## src/rtl/serial_tx_param.sv

```systemverilog
// serial_tx_param: parametrised serial frame transmitter.
// Sends start bit, DATA_W data bits LSB first, optional even parity,
// then STOP_BITS stop bits; each bit lasts CLKS_PER_BIT clocks.
// Optional parity bit enabled by defining SERIAL_TX_PARITY_EN.
// Ports:
//   clk      system clock (rising edge)
//   rst      asynchronous active-high reset
//   load     level request; rising edge starts a frame, low aborts
//   data_in  word captured at the start edge
//   out      serial line, idles high
//   busy     high from start bit through last stop bit
//   done     frame complete, held until load drops
module serial_tx_param #(
    parameter int DATA_W       = 8,
    parameter int CLKS_PER_BIT = 16,
    parameter int STOP_BITS    = 1
) (
    input  logic              clk,
    input  logic              rst,
    input  logic              load,
    input  logic [DATA_W-1:0] data_in,
    output logic              out,
    output logic              busy,
    output logic              done
);

    localparam int CW = (CLKS_PER_BIT > 1) ? $clog2(CLKS_PER_BIT) : 1;
    localparam int BW = (DATA_W > 0) ? $clog2(DATA_W + 1) : 1;
    localparam logic [CW-1:0] CYC_LAST  = CW'(CLKS_PER_BIT - 1);
    localparam logic [BW-1:0] DATA_LAST = BW'(DATA_W - 1);
    localparam logic [BW-1:0] STOP_LAST = BW'(STOP_BITS - 1);

    if (DATA_W < 1 || DATA_W > 32) begin : g_bad_data_w
        $error("serial_tx_param: DATA_W must be 1..32");
    end
    if (CLKS_PER_BIT < 2) begin : g_bad_cpb
        $error("serial_tx_param: CLKS_PER_BIT must be >= 2");
    end
    if (STOP_BITS != 1 && STOP_BITS != 2) begin : g_bad_stop
        $error("serial_tx_param: STOP_BITS must be 1 or 2");
    end

    typedef enum logic [2:0] {
        IDLE, START, DATA, PARITY, STOP, DONE
    } state_t;

    state_t            state, state_n;
    logic [DATA_W-1:0] sh, sh_n;
    logic [CW-1:0]     cyc, cyc_n;
    logic [BW-1:0]     bcnt, bcnt_n;
    logic              load_q;
    logic              start;
    logic              bit_tick;
    logic              active;
`ifdef SERIAL_TX_PARITY_EN
    logic              par, par_n;
`endif

    assign start    = load & ~load_q;
    assign bit_tick = (cyc == CYC_LAST);
    assign active   = (state == START) || (state == DATA) ||
                      (state == PARITY) || (state == STOP);

    always_ff @(posedge clk or posedge rst) begin
        if (rst) begin
            state  <= IDLE;
            sh     <= '0;
            cyc    <= '0;
            bcnt   <= '0;
            load_q <= 1'b1;
`ifdef SERIAL_TX_PARITY_EN
            par    <= 1'b0;
`endif
        end else begin
            state  <= state_n;
            sh     <= sh_n;
            cyc    <= cyc_n;
            bcnt   <= bcnt_n;
            load_q <= load;
`ifdef SERIAL_TX_PARITY_EN
            par    <= par_n;
`endif
        end
    end

    always_comb begin
        state_n = state;
        sh_n    = sh;
        cyc_n   = cyc;
        bcnt_n  = bcnt;
        out     = 1'b1;
        busy    = 1'b0;
        done    = 1'b0;
`ifdef SERIAL_TX_PARITY_EN
        par_n   = par;
`endif
        if (active) begin
            busy  = 1'b1;
            cyc_n = bit_tick ? '0 : cyc + 1'b1;
        end
        unique case (state)
            IDLE: begin
                if (start) begin
                    state_n = START;
                    sh_n    = data_in;
                    cyc_n   = '0;
                    bcnt_n  = '0;
`ifdef SERIAL_TX_PARITY_EN
                    par_n   = ^data_in;
`endif
                end
            end
            START: begin
                out = 1'b0;
                if (bit_tick) state_n = DATA;
            end
            DATA: begin
                out = sh[0];
                if (bit_tick) begin
                    sh_n = sh >> 1;
                    if (bcnt == DATA_LAST) begin
                        bcnt_n = '0;
`ifdef SERIAL_TX_PARITY_EN
                        state_n = PARITY;
`else
                        state_n = STOP;
`endif
                    end else begin
                        bcnt_n = bcnt + 1'b1;
                    end
                end
            end
`ifdef SERIAL_TX_PARITY_EN
            PARITY: begin
                out = par;
                if (bit_tick) state_n = STOP;
            end
`endif
            STOP: begin
                // bcnt is reused to count stop bits
                if (bit_tick) begin
                    if (bcnt == STOP_LAST) begin
                        bcnt_n  = '0;
                        state_n = DONE;
                    end else begin
                        bcnt_n = bcnt + 1'b1;
                    end
                end
            end
            DONE: begin
                done = 1'b1;
                if (!load) state_n = IDLE;
            end
            default: state_n = IDLE;
        endcase
        // Dropping load mid-frame wins over any bit boundary
        if (active && !load) begin
            state_n = IDLE;
            cyc_n   = '0;
            bcnt_n  = '0;
        end
    end

endmodule
```

## config.mk

```make
export PLATFORM = asap7
export DESIGN_NAME = serial_tx_param
export DESIGN_NICKNAME = d
export VERILOG_FILES = /design/src/rtl/serial_tx_param.sv
export SDC_FILE = /design/constraint.sdc
export NUM_CORES = 1
export LEC_CHECK = 0
export BUFFER_PORTS_ARGS = -buffer_cell BUFx4_ASAP7_75t_R
export CAP_MARGIN = 20
export CORE_UTILIZATION = 45
export CORNER = BC
export DETAILED_ROUTE_END_ITERATION = 12
export HOLD_SLACK_MARGIN = 12.0
export PLACE_DENSITY = 0.69
export SLEW_MARGIN = 5
export SYNTH_ARGS = -nofsm -noshare
export SYNTH_HDL_FRONTEND = slang
export SYNTH_SLANG_ARGS = --single-unit
```

## constraint.sdc

```tcl
# times in ps, capacitances in fF
create_clock -name clk -period 210 [get_ports clk]
set_clock_uncertainty 10 [all_clocks]
set_input_delay 42 -clock clk [delete_from_list [all_inputs] [get_ports clk]]
set_output_delay 42 -clock clk [all_outputs]
set_load 5 [all_outputs]
```

==> After elaboration in Yosys (flattened, before gate mapping) <==
Cells that the tools add are included.
{ "totals": {"input_bits": 11, "regBits": 20, "memories": 0, "ram_bits": 0, "word_cells": 64, "out_inout_bits": 3, "romBits": 0, "latch_bits": 0} }
{ "classes": {"n_shift": 0, "multipliers": 0, "n_eq_ne": 16, "reduce_logical": 12, "n_addsub": 2, "order_cmp": 0, "mux": 27, "div": 0, "bitwise_logic": 2} }
{ "op_table": {"columns": ["operator", "count"], "rows": [
  ["4-bit 2-to-1 mux", 11],
  ["3-bit 2-to-1 mux", 8],
  ["8-bit 2-to-1 mux", 2],
  ["8-bit case mux with 2 select lines", 1],
  ["3-bit case mux with 5 select lines", 1],
  ["4-bit case mux with 3 select lines", 1],
  ["3-bit by 2-bit != test with 1-bit output, second input constant", 3],
  ["4-bit by 1-bit adder with 4-bit output, second input constant", 2],
  ["7-bit AND reduction", 1],
  ["3-bit by 2-bit equality test with 1-bit output, second input constant", 2],
  ["3-bit equality test, second input constant", 2],
  ["3-bit by 1-bit != test with 1-bit output, second input constant", 2],
  ["3-bit != test, second input constant", 2],
  ["4-bit by 3-bit equality test with 1-bit output, second input constant", 1],
  ["4-bit equality test, second input constant", 1],
  ["4-bit zero test", 1],
  ["2-bit != test, second input constant", 2],
  ["4-bit AND reduction", 1],
  ["4-bit nonzero test", 1],
  ["3-bit by 1-bit equality test with 1-bit output, second input constant", 1],
  ["3-bit zero test", 1],
  ["1-bit logical OR", 3],
  ["3-bit AND reduction", 1],
  ["1-bit 2-to-1 mux", 2],
  ["other kinds (6)", 6]
]} }

==> Depth between registers and ports, before layout <==
Gate-level depths: netlist (run 1).
{ "logic_depth": {"word_depth": 8, "ltp_mapped": 7, "ltp_nobuf": 5} }

==> Least setup slack after synthesis (run 1) <==
OpenSTA, ideal clock, no wires.
{ "synth_timing": {"kind": "register to register", "startpoint": "register cyc[0]", "endpoint": "register bcnt[2]", "n_path_buf": 1, "t_arrival_ps": 192.0, "required_time_ps": 184.6, "setup_slack_ps": -7.4, "path_stages_with_launch": 7, "period_less_slack_ps": 217.4, "setup_ps": 15.4, "path_cell_list": "DFFASRHQNx1 -> BUFx6f -> OR4x1 -> OA211x2 -> OR3x1 -> OR5x1 -> OAI21x1"} }
{ "synth_via": {"elab_chain_cells": 3, "word_cells_on_any_way": 4, "cone_classes": "eq/ne (3); reduce/logical (1)"} }
{ "synth_rtl": {"columns": ["element", "line_no", "text"], "rows": [
  ["from (decl)", "49", "logic [CW-1:0] cyc, cyc_n;"],
  ["from (signal assigned)", "77", "cyc <= cyc_n;"],
  ["4-bit equality test *", "60", "assign bit_tick = (cyc == CYC_LAST);"],
  ["3-bit by 2-bit != test with 1-bit output (no source line)", null, null],
  ["4-bit AND reduction (no source line) *", null, null],
  ["to (signal assigned)", "78", "bcnt <= bcnt_n;"],
  ["to (decl)", "50", "logic [BW-1:0] bcnt, bcnt_n;"]
]} }
Every way passes the cells marked *; elsewhere a longest branch is shown, timed or not.
A chain may end at the register's enable or synchronous reset.

==> Final worst setup path (run 1) <==
{ "layout_timing": {"startpoint": "register state[0]", "endpoint": "output out"} }
{ "layout_via": {"elab_chain_cells": 2, "word_cells_on_any_way": 3, "cone_classes": "eq/ne (2); mux (1)"} }
{ "layout_rtl": {"columns": ["element", "line_no", "text"], "rows": [
  ["from (decl)", "47", "state_t state, state_n;"],
  ["from (signal assigned)", "75", "state <= state_n;"],
  ["3-bit by 2-bit equality test with 1-bit output or 3-bit by 1-bit equality test with 1-bit output (tied branches)", "101", "unique case (state)"],
  ["1-bit case mux with 2 select lines *", "101", null],
  ["to (decl)", "22", "output logic out,"]
]} }
Marks and branches as above.

==> results of run 1 <==
==> layout by cell type, fill, tap and decap left out, types with 3 or more instances in the layout <==
| cell type | instances |
|---|---|
| BUFx3 | 24 |
| DFFASRHQNx1 | 20 |
| TIEHIx1 | 20 |
| NAND2x1 | 18 |
| OA211x2 | 12 |
| INVx1 | 11 |
| BUFx4 | 10 |
| AOI21x1 | 9 |
| AO21x1 | 9 |
| AND3x1 | 6 |
| NOR2x1 | 6 |
| OR3x1 | 6 |
| OAI21x1 | 5 |
| BUFx2 | 5 |
| AND2x2 | 4 |
| BUFx6f | 4 |
| INVx2 | 3 |
| OR4x1 | 3 |
| OA21x2 | 3 |
| AND5x1 | 3 |
==> repair_timing <==
| item | 4_1_cts | 5_1_grt |
|---|---|---|
| hold buffers | 2 | 0 |
| setup buffers | 7 | 2 |
| hold endpoints to repair | 7 | 0 |
| pin swaps | 2 | 4 |
| resized for setup | 6 | 4 |
| endpoints found under the setup margin | 3 | 6 |
==> critical path, cell delays in order, from the launching register on <==
cell and delay (ps):
DFFASRHQNx1 52, BUFx6f 18, AND3x1 11, AO21x1 17, NAND2x1 10, BUFx6f 15
==> cell families after synthesis <==
logic type	after synthesis	synth area share
and+or+nand+nor	54	0.271
AOI/OAI and AO/OA	41	0.243
DFF	20	0.399
other	1	0.00230
buffers and inverters	22	0.0675
xor gates and xnor gates	2	0.0169
==> registers in the layout, indices dropped and copies added, names as in the netlist <==
| signal | flops |
|---|---|
| sh | 8 |
| bcnt | 4 |
| cyc | 4 |
| state | 3 |
| load_q | 1 |
==> through the flow <==
| stage | hold slack [ps] | instance area [sq um] |
|---|---|---|
| global route | 15.1 | 24.8 |
| finish | 15.8 | 24.8 |
| global placement | 28.2 | 23.3 |
| floorplan | 22.0 | 19.8 |
| CTS | 15.5 | 24.5 |
| detailed placement | 28.8 | 23.3 |
==> area by class of cell <==
type	instances	area, sq um
Clock inverter	1	0.0729
Tap cell	46	1.34
Multi-Input combinational cell	97	10.2
Sequential cell	20	7.58
Inverter	14	0.656
Clock buffer	3	0.219
Fill cell	230	15.1
Tie cell	20	0.875
Timing Repair Buffer	40	3.85
==> metal layers <==
| layer | global-route usage | part of all wire | up-vias | wire, um |
|---|---|---|---|---|
| M2 | 0.150 | 0.35 | 837 | 132 |
| M7 | 0 | 0 | - | 0 |
| M6 | 0 | 0 | 0 | 0 |
| M5 | 0.0200 | 0.029 | 0 | 11 |
| M1 | - | - | 583 | - |
| M4 | 0.0173 | 0.079 | 11 | 30 |
| M3 | 0.157 | 0.54 | 72 | 206 |
==> worst paths after layout <==
kind                       endpoint  slack (ps)  cells past startpoint
min reg2reg                   sh[4]          29                      1
min in group asynchronous   bcnt[2]          20                      3
min                          load_q          16                      2
max                             out         0.2                      5
max reg2reg                state[0]           1                      7
max in group asynchronous    cyc[0]         123                      4
==> power by group through the flow <==
stage          Clock [mW]  Sequential, mW  Combinational (mW)
6_report           0.0715           0.207               0.326
5_1_grt            0.0748           0.209               0.339
4_1_cts            0.0717           0.207               0.316
3_5_place_dp            0           0.212               0.281
3_3_place_gp            0           0.211               0.275
2_1_floorplan           0           0.208               0.223
==> out/metrics.csv, run 1 <==
metric,value,unit
worst min-delay path class,in2reg,
IO Port Bufs,13,
largest net degree at the start of global routing,15,
worst setup path startpoint,state[0],
Non-Filler Instances,241,
Initial DRC Count,23,
maximum vdd drop,6.91,mV
Clk pwr share,0.118,
DPL Wire Length,293,um
1st-pass router iterations,2,
Yosys Warn Count,1,
critical path peak fanout,3,
Initial Utilization,0.476,
combinational share of power,0.539,
fin. max-slew vios,0,
leading area contributor after synthesis,DFFASRHQNx1,
RSZ-0062 raised after global routing,yes,
most frequent cell after synthesis,DFFASRHQNx1,
post-synth top area share,0.399,
Setup Crit Path Kind,reg2out,
I/O pin cnt,14,
Sequential Power Share,0.342,
Worst-Skew Late Latency,36,ps
CP endpoint kind,primary output,
root buf cell,BUFx2,
antenna diode count,0,
final core occ,0.620,
vias in the first global route,1482,
All-Layer GR Usage,0.0712,
synthesized cell area,19.0,sq um
nets@finish,207,
DR WL/cell,1.58,um
fraction of layout cells with a size suffix above 1,0.359,
CTS tree,built,
Routed WL,381,um
Power Density,24400,nW/um^2
"Seq/Total Area, Yosys",0.399,
Final setup viols,0,
Psw,242,uW
Pint,362,uW
top post-synthesis cells by area,"DFFASRHQNx1 (40%), NAND2x1 (8.3%), OA211x2 (7.4%)",
Critical Path Start Type,flop,
Final Wtd Congestion,0.469,
Die Span X,8.50,um
die height,8.50,um
status,finished clean,
critical path arrival,158,ps
Slew headroom,0.801,
setup TNS,0,ps
Via density,6.24,
hold_sp,load,
first-pass GRT wire length,637,um
min cycle time layout,210,ps
Core Area,39.9,sq um
H-tree depth,1,
Switching Fraction,0.400,
static leakage,14.1,nW
fmax,4770,MHz
post-placement cell count,226,
Post-route DRC,0,
Async SR Flop Fraction,1.00,
Core Rows,23,
"Clk pin slew, worst setup/hold paths",27,ps
CTS sink cnt,20,
Die Area,72.2,sq um
fin crit share,0.999,
vias post-DR,1503,
worst r2r src,state[0],
cells after synthesis,140,
worst slew pin tran,63.5,ps
Avg Inst Size Synth,0.136,sq um
TritonCTS Buffers,3,
Final Hold Vio Count,0,
WP data required,158,ps
pre-CTS WS,10.2,ps
Commonest cells post-synth,"DFFASRHQNx1 (20), NAND2x1 (18), INVx1 (14)",
Congestion Overflow GR,0,
Layout area overhead,30.2,%
CTS Buffer Depth,2,
DRT antenna net count,0,
Max Cap Viol,0,
"Power, Total",604,uW
Unique masters post-synth,27,
"Primary FF master, synth",DFFASRHQNx1,
Synth Register Bits,20,
final worst setup slack,0.226,ps
(Power assumes the default switching activity.)
==> run 2, diff against run 1 <==
--- a/config.mk
+++ b/config.mk
@@ -7,11 +7,12 @@
 export LEC_CHECK = 0
 export BUFFER_PORTS_ARGS = -buffer_cell BUFx4_ASAP7_75t_R
 export CAP_MARGIN = 20
+export CORE_MARGIN = 1.2
 export CORE_UTILIZATION = 45
 export CORNER = BC
 export DETAILED_ROUTE_END_ITERATION = 12
 export HOLD_SLACK_MARGIN = 12.0
-export PLACE_DENSITY = 0.69
+export PLACE_DENSITY = 0.68
 export SLEW_MARGIN = 5
 export SYNTH_ARGS = -nofsm -noshare
 export SYNTH_HDL_FRONTEND = slang
==> out/metrics.csv, run 2 (synthesis gave the netlist of run 1 again) <==
metric,value,unit,change
top sig layer,M5,,
DR WL/cell,1.59,um,+0.62%
CP max-delay cell,DFFASRHQNx1,,
min cycle time layout,211,ps,+1.08 ps
post-placement cell count,224,,-0.88%
Worst R2R End,cyc[3],,
Psw,237,uW,-2.1%
Largest Register,sh,,
Final setup viols,2,,+2
fin. max-slew vios,0,,unchanged
R2R cell count,7,,unchanged
Fin Hold WS,21.1,ps,+5.22 ps
nets@finish,204,,-1.4%
Core Area,39.9,sq um,unchanged
Worst-Skew Late Latency,34,ps,-2 ps
worst slew pin tran,64.1,ps,+0.564 ps
root buf cell,BUFx2,,
RSZ-0062 raised after global routing,yes,,
Max Cap Viol,0,,unchanged
critical path peak fanout,6,,+3
Final Wtd Congestion,0.497,,+6.0%
Post-route DRC,0,,unchanged
1st-pass router iterations,2,,unchanged
WP data required,158,ps,about the same
Initial Utilization,0.476,,unchanged
Switching Fraction,0.399,,-0.00140
Layout area overhead,28.8,%,
Routed WL,377,um,-1.0%
critical path arrival,159,ps,about the same
CTS sink cnt,20,,unchanged
critical-path cell list,BUFx3 > AO21x1 > NAND2x1 > BUFx6f,,
Final Hold Vio Count,0,,unchanged
CP endpoint kind,primary output,,
DRT antenna net count,0,,unchanged
cell family with most CP delay,flip-flops,,
first-pass GRT wire length,628,um,-1.4%
Die Area,79.2,sq um,+9.6%
static leakage,13.9,nW,-1.2%
I/O pin cnt,14,,unchanged
Max stage delay on crit path,56,ps,+4 ps
Power Density,24200,nW/um^2,-0.66%
"Clk pin slew, worst setup/hold paths",26,ps,about the same
die height,8.90,um,+4.7%
CTS Buffer Depth,2,,unchanged
DPL Wire Length,280,um,-4.5%
Die Span X,8.90,um,+4.7%
antenna diode count,0,,unchanged
vias in the first global route,1401,,-5.5%
most frequent cells in the layout,"BUFx3 (21), DFFASRHQNx1 (20), TIEHIx1 (20)",,
Non-Filler Instances,237,,-1.7%
vias post-DR,1499,,-0.27%
Via density,6.32,,+1.4%
All-Layer GR Usage,0.0614,,-0.00983
largest net degree at the start of global routing,15,,unchanged
area taken by multi-input logic gates,10.2,sq um,+0.57%
Sequential Power Share,0.346,,+0.004
TritonCTS Buffers,3,,unchanged
flop2flop setup slack,2,ps,about the same
final core occ,0.614,,-0.00658
M3 wire length,200,um,-2.9%
Congestion Overflow GR,0,,unchanged
combinational share of power,0.546,,+0.007
final worst setup slack,-0.857,ps,-1.08 ps
fraction of layout cells with a size suffix above 1,0.351,,-0.00819
fmax,4740,MHz,-0.51%
pre-CTS WS,10.8,ps,+0.590 ps
Slew headroom,0.800,,-0.00176
fin crit share,1.00,,+0.00516
IO Port Bufs,13,,unchanged
WP buf/inv,2,,unchanged
Initial DRC Count,25,,+8.7%
worst min-delay path class,in2async,,
worst r2r src,state[0],,
Critical Path Start Type,flop,,
max reg flops,8,,unchanged
CTS tree,built,,
register area,7.58,sq um,unchanged
maximum vdd drop,5.59,mV,-19%
status,"complete, but fails checks",,
M4 wire len,25,um,-17%
"commonest non-fill, non-tap cell in the layout",BUFx3,,
failing checks,setup timing,,
Pint,357,uW,-1.5%
Clk pwr share,0.108,,-0.010
Setup Crit Path Kind,reg2out,,
Largest regs,"sh: 8 flops, bcnt: 4 flops, cyc: 4 flops",,
wl on M2,141,um,+6.8%
fillers,220,,-4.3%
Core Rows,23,,unchanged
H-tree depth,1,,unchanged
-- run 2: power by group through the flow --
stage / combinational [mW] / clock [mW] / sequential, mW
floorplan: 0.223 / 0 / 0.208
global placement: 0.272 / 0 / 0.211
detailed placement: 0.276 / 0 / 0.211
CTS: 0.313 / 0.0644 / 0.205
global route: 0.339 / 0.0687 / 0.208
finish: 0.324 / 0.0642 / 0.205
-- run 2: what timing repair did --
item                       in CTS  in global routing
setup endpoints to repair       3                  7
setup buffers                   6                  3
resized for setup               9                  2
pin swaps                       2                  2
hold endpoints to repair        6                  0
gates cloned                    0                  0
hold buffers                    1                  0
-- run 2: area by class of cell --
cell class,count,share of cell area
Clock buffer,3,0.00893
Tie cell,20,0.0357
Sequential cell,20,0.310
Timing Repair Buffer,37,0.147
Multi-Input combinational cell,97,0.417
Tap cell,46,0.0548
Inverter,14,0.0268
-- run 2: per-stage QoR --
step	cell area (sq um)	power, mW	TNS (ps)
6_report	24.5	0.594	-1.60
3_5_place_dp	23.1	0.487	0
4_1_cts	24.2	0.583	-1.22
5_1_grt	24.5	0.616	-16.3
3_3_place_gp	23.1	0.483	0
2_1_floorplan	19.8	0.432	0
-- run 2: worst register-to-register path, delay by kind of cell, from the launching register on --
family,cells,stage delay (ps)
buffers and inverters,2,33
AND/OR/NAND/NOR,3,56
flip-flops,1,46
XOR/XNOR,2,53
-- run 2: how the worst max path moves through the flow --
stage	slack, ps	end	startpoint	depth (start not counted)
after floorplan	0.8	cyc[3]	state[1]	6
after global placement	11	bcnt[2]	cyc[3]	5
after detailed placement	11	bcnt[2]	state[2]	6
after CTS	-0.9	out	state[1]	4
after global routing	-6	busy	state[0]	5
final	-0.9	out	state[1]	4
-- run 2: routing by layer --
layer | GRT usage | up-vias
M6 | 0 | 0
M1 | - | 576
M4 | 0.0152 | 11
M3 | 0.130 | 70
M5 | 0.0186 | 0
M7 | 0 | -
M2 | 0.133 | 842
